Note: the PDK is modified. The flow below ran on ASAP7 with modified .lib files, in which the cells' delays, pin capacitances and power were randomly rescaled. The results are therefore not those of the original ASAP7. The other PDK files (.lef, .gds, wire RC) are unchanged.

File: config.mk
export PLATFORM = asap7
export DESIGN_NAME = qpsk_symbol_demapper
export DESIGN_NICKNAME = d
export VERILOG_FILES = /design/src/rtl/qpsk_symbol_demapper.sv
export SDC_FILE = /design/constraint.sdc
export NUM_CORES = 1
export LEC_CHECK = 0
export BUFFER_PORTS_ARGS = -buffer_cell BUFx2_ASAP7_75t_R
export CAP_MARGIN = 0
export CORE_MARGIN = 1
export CORE_UTILIZATION = 55
export CORNER = TC
export CTS_CLUSTER_SIZE = 14
export DETAILED_ROUTE_END_ITERATION = 7
export PLACE_DENSITY = 0.83
export SETUP_SLACK_MARGIN = 5.0
export SYNTH_ARGS = -nofsm -noshare
export SYNTH_HDL_FRONTEND = slang
export SYNTH_SLANG_ARGS = --single-unit
export TC_NLDM_LIB_FILES = /design/modified/asap7sc7p5t_AO_RVT_TT_nldm_211120.lib /design/modified/asap7sc7p5t_INVBUF_RVT_TT_nldm_220122.lib /design/modified/asap7sc7p5t_OA_RVT_TT_nldm_211120.lib /design/modified/asap7sc7p5t_SIMPLE_RVT_TT_nldm_211120.lib /design/modified/asap7sc7p5t_SEQ_RVT_TT_nldm_220123.lib
File: constraint.sdc
# times in ps, capacitances in fF
create_clock -name clk -period 280 [get_ports clk]
set_input_delay 28 -clock clk [delete_from_list [all_inputs] [get_ports clk]]
set_output_delay 28 -clock clk [all_outputs]
set_load 1 [all_outputs]
File: src/rtl/qpsk_symbol_demapper.sv
// -----------------------------------------------------------------------------
// qpsk_symbol_demapper
//   Receive-side QPSK hard-decision demapper. Each accepted {Q,I} sample pair
//   is reduced to two bits by sign (negative -> 1), and 16 symbols are packed
//   MSB-first into one 32-bit AXI-Stream word: symbol k lands in bits
//   [31-2k] (from I) and [30-2k] (from Q).
//
//   Optional feature macro: QPSK_RX_LOWMAG_EN
//     When defined, a saturating 16-bit counter (weak_cnt) counts accepted
//     symbols whose |I| or |Q| is below LOWMAG_THRESH. Data path is unchanged.
//
// Ports
//   clk              clock, all state on rising edge
//   reset            asynchronous, active-high reset
//   axis_in_tdata    {Q[31:16], I[15:0]} symbol sample
//   axis_in_tvalid   input sample valid
//   axis_in_tready   input ready (combinational)
//   align            discard partial word, restart symbol count at 0
//   axis_out_tdata   packed data word (registered)
//   axis_out_tvalid  packed word valid (registered)
//   axis_out_tready  downstream ready
//   weak_cnt         saturating weak-symbol count (QPSK_RX_LOWMAG_EN only)
// -----------------------------------------------------------------------------
module qpsk_symbol_demapper #(
  parameter int                  SAMPLE_W      = 16,
  parameter int                  WORD_W        = 32,
  parameter logic [SAMPLE_W-1:0] LOWMAG_THRESH = 16'h2000
) (
  input  logic                  clk,
  input  logic                  reset,
  input  logic [2*SAMPLE_W-1:0] axis_in_tdata,
  input  logic                  axis_in_tvalid,
  output logic                  axis_in_tready,
  input  logic                  align,
  output logic [WORD_W-1:0]     axis_out_tdata,
  output logic                  axis_out_tvalid,
  input  logic                  axis_out_tready
`ifdef QPSK_RX_LOWMAG_EN
  ,
  output logic [15:0]           weak_cnt
`endif
);

  localparam int                SYM_PER_WORD = WORD_W / 2;
  localparam int                CNT_W        = $clog2(SYM_PER_WORD);
  localparam logic [CNT_W-1:0]  CNT_ZERO     = {CNT_W{1'b0}};
  localparam logic [CNT_W-1:0]  CNT_ONE      = {{(CNT_W-1){1'b0}}, 1'b1};
  localparam logic [CNT_W-1:0]  CNT_LAST     = {CNT_W{1'b1}};

  logic [CNT_W-1:0]  sym_cnt_r;
  logic [CNT_W-1:0]  sym_cnt_nxt_s;
  logic [WORD_W-1:0] shreg_r;
  logic [WORD_W-1:0] shreg_nxt_s;
  logic [WORD_W-1:0] out_data_r;
  logic [WORD_W-1:0] out_data_nxt_s;
  logic              out_valid_r;
  logic              out_valid_nxt_s;
  logic              accept_s;
  logic              word_done_s;
  logic [1:0]        sym_bits_s;

  // Sign decision: I sign is the high bit of the pair, Q sign the low bit.
  assign sym_bits_s = {axis_in_tdata[SAMPLE_W-1], axis_in_tdata[2*SAMPLE_W-1]};

  // The last symbol of a word may only enter if the output register can take it.
  assign axis_in_tready = (sym_cnt_r != CNT_LAST) || !out_valid_r || axis_out_tready;
  assign accept_s       = axis_in_tvalid && axis_in_tready;
  // An align in the same cycle restarts the word, so that symbol cannot complete one.
  assign word_done_s    = accept_s && !align && (sym_cnt_r == CNT_LAST);

  assign axis_out_tdata  = out_data_r;
  assign axis_out_tvalid = out_valid_r;

  // Symbol counter and packing shift register next state.
  always_comb begin
    sym_cnt_nxt_s = sym_cnt_r;
    shreg_nxt_s   = shreg_r;
    if (align) begin
      if (accept_s) begin
        sym_cnt_nxt_s = CNT_ONE;
        shreg_nxt_s   = {{(WORD_W-2){1'b0}}, sym_bits_s};
      end else begin
        sym_cnt_nxt_s = CNT_ZERO;
        shreg_nxt_s   = {WORD_W{1'b0}};
      end
    end else if (accept_s) begin
      sym_cnt_nxt_s = sym_cnt_r + CNT_ONE;
      shreg_nxt_s   = {shreg_r[WORD_W-3:0], sym_bits_s};
    end else begin
      sym_cnt_nxt_s = sym_cnt_r;
      shreg_nxt_s   = shreg_r;
    end
  end

  // Output register next state: load on completion, drain on handshake, else hold.
  always_comb begin
    out_data_nxt_s  = out_data_r;
    out_valid_nxt_s = out_valid_r;
    if (word_done_s) begin
      out_data_nxt_s  = {shreg_r[WORD_W-3:0], sym_bits_s};
      out_valid_nxt_s = 1'b1;
    end else if (out_valid_r && axis_out_tready) begin
      out_data_nxt_s  = out_data_r;
      out_valid_nxt_s = 1'b0;
    end else begin
      out_data_nxt_s  = out_data_r;
      out_valid_nxt_s = out_valid_r;
    end
  end

  // Datapath state registers.
  always_ff @(posedge clk or posedge reset) begin
    if (reset) begin
      sym_cnt_r   <= CNT_ZERO;
      shreg_r     <= {WORD_W{1'b0}};
      out_data_r  <= {WORD_W{1'b0}};
      out_valid_r <= 1'b0;
    end else begin
      sym_cnt_r   <= sym_cnt_nxt_s;
      shreg_r     <= shreg_nxt_s;
      out_data_r  <= out_data_nxt_s;
      out_valid_r <= out_valid_nxt_s;
    end
  end

`ifdef QPSK_RX_LOWMAG_EN
  // Magnitude of a two's complement sample; the most negative code maps to max positive.
  function automatic logic [SAMPLE_W-1:0] mag_f(input logic [SAMPLE_W-1:0] x);
    logic [SAMPLE_W-1:0] m;
    if (x == {1'b1, {(SAMPLE_W-1){1'b0}}}) begin
      m = {1'b0, {(SAMPLE_W-1){1'b1}}};
    end else if (x[SAMPLE_W-1]) begin
      m = ~x + {{(SAMPLE_W-1){1'b0}}, 1'b1};
    end else begin
      m = x;
    end
    return m;
  endfunction

  logic [15:0] weak_cnt_r;
  logic [15:0] weak_cnt_nxt_s;
  logic        weak_sym_s;

  assign weak_sym_s = (mag_f(axis_in_tdata[SAMPLE_W-1:0]) < LOWMAG_THRESH) ||
                      (mag_f(axis_in_tdata[2*SAMPLE_W-1:SAMPLE_W]) < LOWMAG_THRESH);
  assign weak_cnt   = weak_cnt_r;

  // Saturating weak-symbol counter next state.
  always_comb begin
    weak_cnt_nxt_s = weak_cnt_r;
    if (accept_s && weak_sym_s && (weak_cnt_r != 16'hFFFF)) begin
      weak_cnt_nxt_s = weak_cnt_r + 16'd1;
    end else begin
      weak_cnt_nxt_s = weak_cnt_r;
    end
  end

  // Weak-symbol counter register; only reset clears it.
  always_ff @(posedge clk or posedge reset) begin
    if (reset) begin
      weak_cnt_r <= 16'h0000;
    end else begin
      weak_cnt_r <= weak_cnt_nxt_s;
    end
  end
`else
  // Sample magnitudes and the threshold only matter for the weak-symbol counter.
  logic unused_s;
  assign unused_s = ^{axis_in_tdata, LOWMAG_THRESH};
`endif

endmodule

File: asap7_excerpts/config.mk
# Some lines of asap7/config.mk
# The design's config.mk overrides what is set with ?=.
export DONT_USE_CELLS          = *x1p*_ASAP7* *xp*_ASAP7*
export DONT_USE_CELLS          += SDF* ICG*
export PLACE_DENSITY ?= 0.60
export MIN_ROUTING_LAYER       ?= M2
export MIN_CLK_ROUTING_LAYER   ?= M4
export MAX_ROUTING_LAYER       ?= M7
File: asap7_excerpts/tech.lef
# Some lines of asap7/lef/asap7_tech_1x_201209.lef
LAYER M2
  TYPE ROUTING ;
  DIRECTION HORIZONTAL ;
  WIDTH 0.018 ;
  PITCH 0.045 0.036 ;
END M2
LAYER M3
  TYPE ROUTING ;
  DIRECTION VERTICAL ;
  PITCH 0.036 ;
  WIDTH 0.018 ;
END M3
LAYER M4
  TYPE ROUTING ;
  DIRECTION HORIZONTAL ;
  PITCH 0.048 ;
  WIDTH 0.024 ;
END M4
LAYER M5
  TYPE ROUTING ;
  DIRECTION VERTICAL ;
  PITCH 0.048 ;
  WIDTH 0.024 ;
END M5
LAYER M6
  TYPE ROUTING ;
  DIRECTION HORIZONTAL ;
  PITCH 0.064 ;
  WIDTH 0.032 ;
END M6
LAYER M7
  TYPE ROUTING ;
  DIRECTION VERTICAL ;
  PITCH 0.064 ;
  WIDTH 0.032 ;
  TYPE ROUTING ;
  DIRECTION VERTICAL ;
END M7
# Some lines of asap7/lef/asap7sc7p5t_28_R_1x_220121a.lef
SITE asap7sc7p5t
  CLASS CORE ;
  SIZE 0.054 BY 0.270 ;
END asap7sc7p5t
File: asap7_excerpts/setRC.tcl
# Some lines of asap7/setRC.tcl
# Resistance in kohm and capacitance in fF, per um of wire. Final timing uses extracted values instead.
set_layer_rc -layer M2 -resistance 4.62311E-02 -capacitance 1.84542E-01
set_layer_rc -layer M3 -resistance 3.63251E-02 -capacitance 1.53955E-01
set_layer_rc -layer M4 -resistance 2.03083E-02 -capacitance 1.89434E-01
set_layer_rc -layer M5 -resistance 1.93005E-02 -capacitance 1.71593E-01
set_layer_rc -layer M6 -resistance 1.18619E-02 -capacitance 1.76146E-01
set_layer_rc -layer M7 -resistance 1.25311E-02 -capacitance 1.47030E-01
set_wire_rc -signal -resistance 3.23151E-02 -capacitance 1.73323E-01
set_wire_rc -clock -resistance 5.13971E-02 -capacitance 1.44549E-01
File: asap7_excerpts/modified/cells.lib
/* modified .lib (not the original values) */
/* An excerpt, not the whole library; the values are the modified ones that the flow read. It holds,
   for a selection of cell families, the type with the most total area after synthesis. Some cells
   of the worst setup path after layout are included. Delay tables are given for some arcs of that
   path, cut to the rows and columns near its slews and loads. Further tables are examples, with
   their first few index points only. Units and nominal conditions, the same in each file, are given
   once. Everything else is left out. */
/* /design/modified/asap7sc7p5t_AO_RVT_TT_nldm_211120.lib (modified) */
library (asap7sc7p5t_AO_RVT_TT_nldm_211120) {
  delay_model : table_lookup;
  capacitive_load_unit (1,ff);
  leakage_power_unit : "1pW";
  time_unit : "1ps";
  voltage_unit : "1V";
  input_threshold_pct_fall : 50;
  input_threshold_pct_rise : 50;
  nom_voltage : 0.7;
  output_threshold_pct_fall : 50;
  output_threshold_pct_rise : 50;
  slew_lower_threshold_pct_fall : 10;
  slew_lower_threshold_pct_rise : 10;
  slew_upper_threshold_pct_fall : 90;
  slew_upper_threshold_pct_rise : 90;
  lu_table_template (delay_template_7x7_x1) {
    variable_1 : input_net_transition;
    variable_2 : total_output_net_capacitance;
  }
  cell (AOI21x1_ASAP7_75t_R) {
    area : 0.11664;
    leakage_power () {
      value : 93.9497;
    }
    pin (Y) {
      direction : output;
      function : "(!A1 * !B) + (!A2 * !B)";
      timing () {
        related_pin : "A1";
        timing_sense : negative_unate;
        timing_type : combinational;
        cell_rise (delay_template_7x7_x1) {
          index_1 ("5, 10");
          index_2 ("0.36, 0.72, 1.44");
          values ( \
            "8.63519, 10.2501, 13.3531", \
            "9.95327, 11.5528, 14.6744" \
          );
        }
      }
    }
    pin (A1) {
      direction : input;
      capacitance : 0.979018;
    }
    pin (A2) {
      direction : input;
      capacitance : 0.847694;
    }
    pin (B) {
      direction : input;
      capacitance : 0.998246;
    }
  }
}
/* /design/modified/asap7sc7p5t_INVBUF_RVT_TT_nldm_220122.lib (modified) */
library (asap7sc7p5t_INVBUF_RVT_TT_nldm_211120) {
  lu_table_template (delay_template_7x7_x1) {
    variable_1 : input_net_transition;
    variable_2 : total_output_net_capacitance;
  }
  power_lut_template (power_template_7x7_x1) {
    variable_1 : input_transition_time;
    variable_2 : total_output_net_capacitance;
  }
  cell (BUFx2_ASAP7_75t_R) {
    area : 0.0729;
    pin (Y) {
      direction : output;
      function : "A";
      timing () {
        related_pin : "A";
        timing_sense : positive_unate;
        timing_type : combinational;
        cell_fall (delay_template_7x7_x1) {
          index_1 ("5, 10, 20, 40");
          index_2 ("1.44, 2.88");
          values ( \
            "16.6221, 19.3659", \
            "18.1389, 20.9022", \
            "21.4509, 24.1372", \
            "27.2442, 30.0794" \
          );
        }
      }
    }
    pin (A) {
      direction : input;
      capacitance : 0.454137;
    }
  }
  cell (BUFx3_ASAP7_75t_R) {
    area : 0.08748;
    pin (Y) {
      direction : output;
      function : "A";
      timing () {
        related_pin : "A";
        timing_sense : positive_unate;
        timing_type : combinational;
        cell_rise (delay_template_7x7_x1) {
          index_1 ("20, 40, 80");
          index_2 ("2.88, 5.76, 11.52");
          values ( \
            "20.4935, 24.2649, 31.2851", \
            "25.2621, 29.0966, 36.2052", \
            "31.7323, 35.6023, 42.7164" \
          );
        }
      }
    }
    pin (A) {
      direction : input;
      capacitance : 0.535152;
    }
  }
  cell (BUFx6f_ASAP7_75t_R) {
    area : 0.1458;
    leakage_power () {
      value : 229.192;
    }
    pin (Y) {
      direction : output;
      function : "A";
    }
    pin (A) {
      direction : input;
      capacitance : 1.02244;
    }
  }
  cell (INVx1_ASAP7_75t_R) {
    area : 0.04374;
    leakage_power () {
      value : 23.0215;
    }
    pin (Y) {
      direction : output;
      function : "!A";
      timing () {
        related_pin : "A";
        timing_sense : negative_unate;
        timing_type : combinational;
        cell_fall (delay_template_7x7_x1) {
          index_1 ("20, 40, 80");
          index_2 ("0.72, 1.44");
          values ( \
            "10.8135, 14.3105", \
            "14.1978, 19.0702", \
            "18.5725, 25.3782" \
          );
        }
      }
      internal_power () {
        related_pin : "A";
        rise_power (power_template_7x7_x1) {
          index_1 ("5, 10");
          index_2 ("0.72, 1.44");
          values ( \
            "0.184796, 0.189631", \
            "0.17668, 0.181242" \
          );
        }
      }
    }
    pin (A) {
      direction : input;
      capacitance : 0.675722;
    }
  }
}
/* /design/modified/asap7sc7p5t_OA_RVT_TT_nldm_211120.lib (modified) */
library (asap7sc7p5t_OA_RVT_TT_nldm_211120) {
  lu_table_template (delay_template_7x7_x1) {
    variable_1 : input_net_transition;
    variable_2 : total_output_net_capacitance;
  }
  power_lut_template (power_template_7x7_x1) {
    variable_1 : input_transition_time;
    variable_2 : total_output_net_capacitance;
  }
  cell (OA211x2_ASAP7_75t_R) {
    area : 0.11664;
    leakage_power () {
      value : 131.51;
    }
    pin (Y) {
      direction : output;
      function : "(A1 * B * C) + (A2 * B * C)";
      timing () {
        related_pin : "A1";
        timing_sense : positive_unate;
        timing_type : combinational;
        cell_rise (delay_template_7x7_x1) {
          index_1 ("5, 10, 20");
          index_2 ("1.44, 2.88");
          values ( \
            "21.6208, 25.0617", \
            "22.7789, 26.224", \
            "25.3226, 28.7553" \
          );
        }
      }
      internal_power () {
        related_pin : "C";
        when : "(!A1 * A2 * B)";
        rise_power (power_template_7x7_x1) {
          index_1 ("5, 10, 20");
          index_2 ("1.44, 2.88, 5.76");
          values ( \
            "0.35213, 0.363697, 0.378475", \
            "0.348442, 0.360269, 0.376062", \
            "0.345815, 0.356735, 0.371579" \
          );
        }
      }
    }
    pin (A1) {
      direction : input;
      capacitance : 0.507616;
    }
    pin (A2) {
      direction : input;
      capacitance : 0.537584;
    }
    pin (B) {
      direction : input;
      capacitance : 0.409564;
    }
    pin (C) {
      direction : input;
      capacitance : 0.420632;
    }
  }
}
/* /design/modified/asap7sc7p5t_SIMPLE_RVT_TT_nldm_211120.lib (modified) */
library (asap7sc7p5t_SIMPLE_RVT_TT_nldm_211120) {
  lu_table_template (delay_template_7x7_x1) {
    variable_1 : input_net_transition;
    variable_2 : total_output_net_capacitance;
  }
  cell (AND3x1_ASAP7_75t_R) {
    area : 0.08748;
    leakage_power () {
      value : 86.6536;
    }
    pin (Y) {
      direction : output;
      function : "(A * B * C)";
      timing () {
        related_pin : "A";
        timing_sense : positive_unate;
        timing_type : combinational;
        cell_rise (delay_template_7x7_x1) {
          index_1 ("5, 10, 20");
          index_2 ("0.72, 1.44, 2.88");
          values ( \
            "15.9893, 18.7505, 23.4726", \
            "16.9353, 19.731, 24.3988", \
            "19.0275, 21.7428, 26.4567" \
          );
        }
      }
    }
    pin (A) {
      direction : input;
      capacitance : 0.448214;
    }
    pin (B) {
      direction : input;
      capacitance : 0.420291;
    }
    pin (C) {
      direction : input;
      capacitance : 0.41974;
    }
  }
  cell (NAND2x1_ASAP7_75t_R) {
    area : 0.08748;
    leakage_power () {
      value : 53.8289;
    }
    pin (Y) {
      direction : output;
      function : "(!A) + (!B)";
      timing () {
        related_pin : "A";
        timing_sense : negative_unate;
        timing_type : combinational;
        cell_rise (delay_template_7x7_x1) {
          index_1 ("5, 10");
          index_2 ("0.72, 1.44, 2.88");
          values ( \
            "11.8299, 15.2091, 21.8", \
            "13.7854, 17.2756, 23.8445" \
          );
        }
      }
    }
    pin (A) {
      direction : input;
      capacitance : 0.92087;
    }
    pin (B) {
      direction : input;
      capacitance : 0.921008;
    }
  }
  cell (NOR2x1_ASAP7_75t_R) {
    area : 0.08748;
    pin (Y) {
      direction : output;
      function : "(!A * !B)";
      timing () {
        related_pin : "B";
        timing_sense : negative_unate;
        timing_type : combinational;
        cell_rise (delay_template_7x7_x1) {
          index_1 ("20, 40");
          index_2 ("1.44, 2.88, 5.76, 11.52");
          values ( \
            "14.4009, 19.6769, 29.936, 50.2954", \
            "18.5766, 25.3531, 35.897, 56.3089" \
          );
        }
      }
    }
    pin (A) {
      direction : input;
      capacitance : 1.00136;
    }
    pin (B) {
      direction : input;
      capacitance : 1.01718;
    }
  }
  cell (NOR2x2_ASAP7_75t_R) {
    area : 0.1458;
    leakage_power () {
      value : 77.1392;
    }
    pin (Y) {
      direction : output;
      function : "(!A * !B)";
    }
    pin (A) {
      direction : input;
      capacitance : 1.93079;
    }
    pin (B) {
      direction : input;
      capacitance : 2.05083;
    }
  }
  cell (OR3x1_ASAP7_75t_R) {
    area : 0.08748;
    leakage_power () {
      value : 50.3811;
    }
    pin (Y) {
      direction : output;
      function : "(A) + (B) + (C)";
    }
    pin (A) {
      direction : input;
      capacitance : 0.496868;
    }
    pin (B) {
      direction : input;
      capacitance : 0.464572;
    }
    pin (C) {
      direction : input;
      capacitance : 0.464812;
    }
  }
  cell (OR4x1_ASAP7_75t_R) {
    area : 0.10206;
    pin (Y) {
      direction : output;
      function : "(A) + (B) + (C) + (D)";
      timing () {
        related_pin : "B";
        timing_sense : positive_unate;
        timing_type : combinational;
        cell_fall (delay_template_7x7_x1) {
          index_1 ("10, 20, 40");
          index_2 ("1.44, 2.88");
          values ( \
            "33.5189, 39.1247", \
            "35.3636, 40.9688", \
            "39.2964, 44.9361" \
          );
        }
      }
    }
    pin (A) {
      direction : input;
      capacitance : 0.500787;
    }
    pin (B) {
      direction : input;
      capacitance : 0.463558;
    }
    pin (C) {
      direction : input;
      capacitance : 0.460133;
    }
    pin (D) {
      direction : input;
      capacitance : 0.476475;
    }
  }
  cell (TIEHIx1_ASAP7_75t_R) {
    area : 0.04374;
    leakage_power () {
      value : 0.587478;
    }
    pin (H) {
      direction : output;
      function : "1";
    }
  }
  cell (XOR2x2_ASAP7_75t_R) {
    area : 0.16038;
    leakage_power () {
      value : 138.791;
    }
    pin (Y) {
      direction : output;
      function : "(A * !B) + (!A * B)";
      timing () {
        related_pin : "A";
        timing_sense : positive_unate;
        timing_type : combinational;
        when : "!B";
        cell_rise (delay_template_7x7_x1) {
          index_1 ("5, 10");
          index_2 ("1.44, 2.88");
          values ( \
            "17.9179, 20.9567", \
            "18.8562, 21.893" \
          );
        }
      }
    }
    pin (A) {
      direction : input;
      capacitance : 0.690628;
    }
    pin (B) {
      direction : input;
      capacitance : 0.729023;
    }
  }
}
/* /design/modified/asap7sc7p5t_SEQ_RVT_TT_nldm_220123.lib (modified) */
library (asap7sc7p5t_SEQ_RVT_TT_nldm_220123) {
  lu_table_template (delay_template_7x7) {
    variable_1 : input_net_transition;
    variable_2 : total_output_net_capacitance;
  }
  power_lut_template (passive_power_template_7x1) {
    variable_1 : input_transition_time;
  }
  cell (DFFASRHQNx1_ASAP7_75t_R) {
    area : 0.37908;
    leakage_power () {
      value : 210.645;
    }
    pin (QN) {
      direction : output;
      function : "IQN";
      timing () {
        related_pin : "CLK";
        timing_sense : non_unate;
        timing_type : rising_edge;
        cell_fall (delay_template_7x7) {
          index_1 ("20, 40");
          index_2 ("2.88, 5.76");
          values ( \
            "57.1219, 67.7328", \
            "61.5994, 72.2134" \
          );
        }
      }
    }
    pin (CLK) {
      direction : input;
      capacitance : 0.425867;
      internal_power () {
        when : "(!D * !RESETN * !SETN * !QN)";
        rise_power (passive_power_template_7x1) {
          index_1 ("5, 10");
          values ( \
            "0.405861, 0.401444" \
          );
        }
      }
    }
    pin (D) {
      direction : input;
      capacitance : 0.516745;
    }
    pin (RESETN) {
      direction : input;
      capacitance : 0.680607;
    }
    pin (SETN) {
      direction : input;
      capacitance : 0.993094;
    }
    ff (IQN,IQNN) {
      clear : "!SETN";
      clocked_on : "CLK";
      next_state : "!D";
      preset : "!RESETN";
    }
  }
}
The following results are with the modified .lib, not the original.
== The excerpt's cells in the synthesized netlist ==
{| class="wikitable"
|+ Instances and area
! cell !! number !! area (µm²)
|-
| DFFASRHQNx1 || 67 || 25.398
|-
| OA211x2 || 30 || 3.499
|-
| INVx1 || 65 || 2.843
|-
| NAND2x1 || 29 || 2.537
|-
| OR3x1 || 23 || 2.012
|-
| AOI21x1 || 10 || 1.166
|-
| BUFx6f || 6 || 0.875
|-
| BUFx2 || 10 || 0.729
|-
| XOR2x2 || 1 || 0.160
|-
| NOR2x2 || 1 || 0.146
|-
| OR4x1 || 1 || 0.102
|-
| AND3x1 || 1 || 0.087
|-
| NOR2x1 || 1 || 0.087
|-
| TIEHIx1 || 1 || 0.044
|-
| types not in the excerpt (5) || 48 || 5.016
|-
| all cells || 294 || 44.702
|}

== Slew, load and delay along the final worst setup path ==
Loads are pin plus wire capacitance. Wire resistance can move a delay away from a plain table lookup.

* Path kind: flip-flop to output port
* Launch clock arrival: 51.6 ps

{| class="wikitable"
|+ Arc by arc
! cell !! timing arc !! edge in and out !! input wire delay (ps) !! slew at the input (ps) !! fanout !! load capacitance (fF) !! arc delay (ps) !! output arrival (ps)
|-
| DFFASRHQNx1 || CLK->QN || rise->fall || 0.0 || 26.9 || 4 || 2.97 || 58.8 || 110.4
|-
| OR4x1 || B->Y || fall->fall || 0.2 || 31.0 || 2 || 2.24 || 40.6 || 151.2
|-
| NOR2x1 || B->Y || fall->rise || 0.2 || 21.5 || 3 || 3.11 || 20.8 || 172.2
|-
| BUFx3 || A->Y || rise->rise || 0.2 || 30.3 || 19 || 11.48 || 31.4 || 203.8
|-
| INVx1 || A->Y || rise->fall || 2.3 || 37.9 || 1 || 0.52 || 12.5 || 218.6
|-
| BUFx2 || A->Y || fall->fall || 0.0 || 13.1 || 1 || 1.12 || 18.5 || 237.2
|}

* Arrival: 237.3 ps
* Required time: 252.0 ps
* Slack: 14.7 ps

The following results are with the modified .lib, not the original.
==> flow_metrics.py <==
metrics = {
    "logic_synthesis": {
        "synth_cells": 294,
        "yosysWarnings": 1,
        "avgSynthCellArea_um2": 0.152,
        "netlist.area_leader.share_pct": 56.8,
        "ys.flop_type": "DFFASRHQNx1",
        "synth_cell_types": 19,
        "synth_seq_cells": 67,
        "yosys.cell_count.top_type": "DFFASRHQNx1",
        "synth_area_um2": 44.7,
        "ys_seq_area_share_pct": 56.8,
        "synth_common_cells": "DFFASRHQNx1, INVx1, OA21x2",
        "synthArstFlopShare_pct": 100,
        "synthTopCellsByArea": "DFFASRHQNx1, OA211x2, OA21x2",
        "synth_top_area_cell": "DFFASRHQNx1",
    },
    "routing": {
        "routed_wl_um": 712,
        "m3_length_um": 368,
        "drt_iter0_markers": 106,
        "viasPerCell": 6.10,
        "vias": 2923,
        "first_pass_iters": 3,
        "wl_m2_um": 254,
        "drc": 0,
        "ant_nets": 0,
        "m4_length_um": 66,
        "avgRoutedWirePerCell_um": 1.49,
    },
    "global_routing": {
        "grt_max_degree": 68,
        "grt_pass1_vias": 2721,
        "grtUsageTotal_pct": 7.43,
        "gr-total-overflow": 0,
        "grt_pass1_wl_um": 1190,
    },
    "timing": {
        "finClkSkew_ps": 4.42,
        "hold_viol_final": 0,
        "rsz0062_at_grt": "no",
        "slew_headroom_pct": 68.7,
        "finalSetupViolations": 0,
        "finalCritPeriodShare_pct": 94.7,
        "setup_tns_ps": 0,
        "worst_slew_pin_slew_ps": 100,
        "period_minus_slack_ps": 265,
        "fmax_ghz": 3.77,
        "slew_viol_final": 0,
    },
    "setup_path": {
        "rr_startpoint": "sym_cnt_r[0]$_DFFE_PP0P_",
        "reg2regPathDepth": 5,
        "worst_path_max_delay_cell": "DFFASRHQNx1",
        "r2r_slack_ps": 60,
        "slowest_delay_ps": 59,
        "crit_path_start_kind": "register",
        "cp_top_family": "buffers and inverters",
        "path_class": "register to primary output",
        "timing.critical_path.from": "sym_cnt_r[3]$_DFFE_PP0P_",
        "worstSetupEndpoint": "axis_in_tready",
        "crit_cells": 5,
        "required_ps": 252,
        "cp_data_arrival_time_ps": 237,
        "path_buf_inv": 3,
        "end_kind": "primary output",
        "crit_chain": "OR4x1, NOR2x1, BUFx3, INVx1, BUFx2",
        "crit_fanout": 19,
        "r2r-end": "axis_out_tdata[30]$_DFFE_PP0P_",
    },
    "power": {
        "p_int_uw": 421,
        "power_frac_seq_pct": 58.7,
        "switching_share_pct": 24.6,
        "power_frac_comb_pct": 13.8,
        "switchingPower_uw": 137,
        "power_density_nw_per_um2": 10500,
        "power_uw": 559,
        "pwr-share-clk_pct": 27.5,
        "leakagePower_nw": 25.2,
        "peakVddDrop_mv": 2.63,
    },
    "clock_network": {
        "ctsResizeCount": 0,
        "htree_levels": 3,
        "cts.clk_slew.worst_paths_ps": 30,
        "clkLatencyLatePin_ps": 53,
        "cts-root-buf": "BUFx2",
        "clock-sinks": 67,
        "clockBufferDepth": 2,
        "cts_buffers": 9,
        "cts_tree": "built",
    },
    "floorplanning": {
        "die_x_um": 11.0,
        "die-area_um2": 121,
        "rows": 33,
        "fp.dieH_um": 11.0,
        "pin_count": 71,
        "core_area_um2": 79.9,
        "initial_core_util_pct": 56.0,
    },
    "placed_design": {
        "placedCellCount": 456,
        "placed_area_um2": 51.4,
        "dpl.hpwl_um": 503,
        "io_buffers": 40,
        "place_congestion": 0.536,
    },
    "finish": {
        "instances_no_fill": 479,
        "syn2layout_area_growth_pct": 18.8,
        "final_area_um2": 53.1,
        "postLayoutCoreUtil_pct": 66.5,
        "layout.nets": 445,
        "drive_gt1_share_pct": 34.6,
        "num_antenna_cells": 0,
    },
    "outcome": {
        "status": "completed",
    },
    "min_path": {
        "hold_class": "primary input to asynchronous set/reset pin",
    },
    "job": {
        "max_cap_viol_count": 0,
    },
}
-- what timing repair did --
item | in CTS | in global routing
hold buffers | 6 | 0
setup buffers | 0 | 1
endpoints found under the setup margin | 0 | 1
hold endpoints to repair | 3 | 0
-- worst min-delay path by stage --
stage / start / to / slack, ps / depth (start not counted)
6_report: reset / axis_out_tdata[28]$_DFFE_PP0P_ / 2 / 3
2_1_floorplan: axis_out_tready / axis_out_tvalid$_DFFE_PP0P_ / 25 / 1
3_3_place_gp: axis_out_tready / axis_out_tvalid$_DFFE_PP0P_ / 42 / 2
3_5_place_dp: axis_out_tready / axis_out_tvalid$_DFFE_PP0P_ / 42 / 2
5_1_grt: reset / axis_out_tdata[28]$_DFFE_PP0P_ / 3 / 3
4_1_cts: reset / axis_out_tdata[26]$_DFFE_PP0P_ / 5 / 3
-- cell families (layout without fill, tap and decap cells) --
kind of cell,count (synthesis),in the layout,share of synthesized area (%)
flops,67,67,56.8
buf+inv,85,138,11.0
other cells,1,67,0.0978
xor+xnor,1,1,0.359
compound gates,80,80,19.8
simple gates,60,60,12.0
-- sequential cells by signal, summed over array words and instances (netlist names) --
| name | count |
|---|---|
| axis_out_tdata | 32 |
| axis_out_tvalid | 1 |
| sym_cnt_r | 4 |
| shreg_r | 30 |
-- power by group through the flow --
stage          clock network [mW]  registers [mW]  logic, mW
2_1_floorplan                   0           0.337     0.0639
3_3_place_gp                    0           0.338     0.0736
3_5_place_dp                    0           0.338     0.0744
4_1_cts                     0.155           0.328     0.0765
5_1_grt                     0.164           0.329     0.0810
6_report                    0.154           0.328     0.0771
-- per-stage QoR --
step	worst slack, ps	hold WS, ps
after floorplan	77.3	25.3
after global placement	63.8	41.7
after detailed placement	61.7	41.9
after CTS	10.7	5.30
after global routing	5.20	2.67
final	14.7	1.95
-- final cells by class --
cell class	count	area (µm²)
fill	460	26.8
sequential	67	25.4
multi-input combinational	141	14.3
timing repair buffer	57	4.43
tie	67	2.93
inverter	65	2.86
tap	66	1.92
clock buffer	12	0.919
clock inverter	4	0.292
-- worst min-delay path, stage by stage --
cell and delay (ps):
BUFx2 14, INVx2 6, BUFx6f 35
-- cell usage in the layout (no fill, tap or decap), drive strengths merged --
cell and count:
DFFASRHQN 67, AND3 1, NOR2 2, OR5 1, OAI21 6, NAND2 29
AOI21 10, OA211 30, OA21 34, OR3 23, OR2 3, BUF 69
INV 69, OR4 1, TIEHI 67, XOR2 1
-- routing by layer --
layer  vias up  part of all wire [%]  GRT usage [%]
M1        1099                     -              -
M2        1641                    36           15.9
M3         152                    52           15.5
M4          31                   9.3           2.21
M5           0                   3.2           2.75
M6           0                     0              0
M7           -                     0              0
No activity file was read; power rests on OpenSTA's default activity.
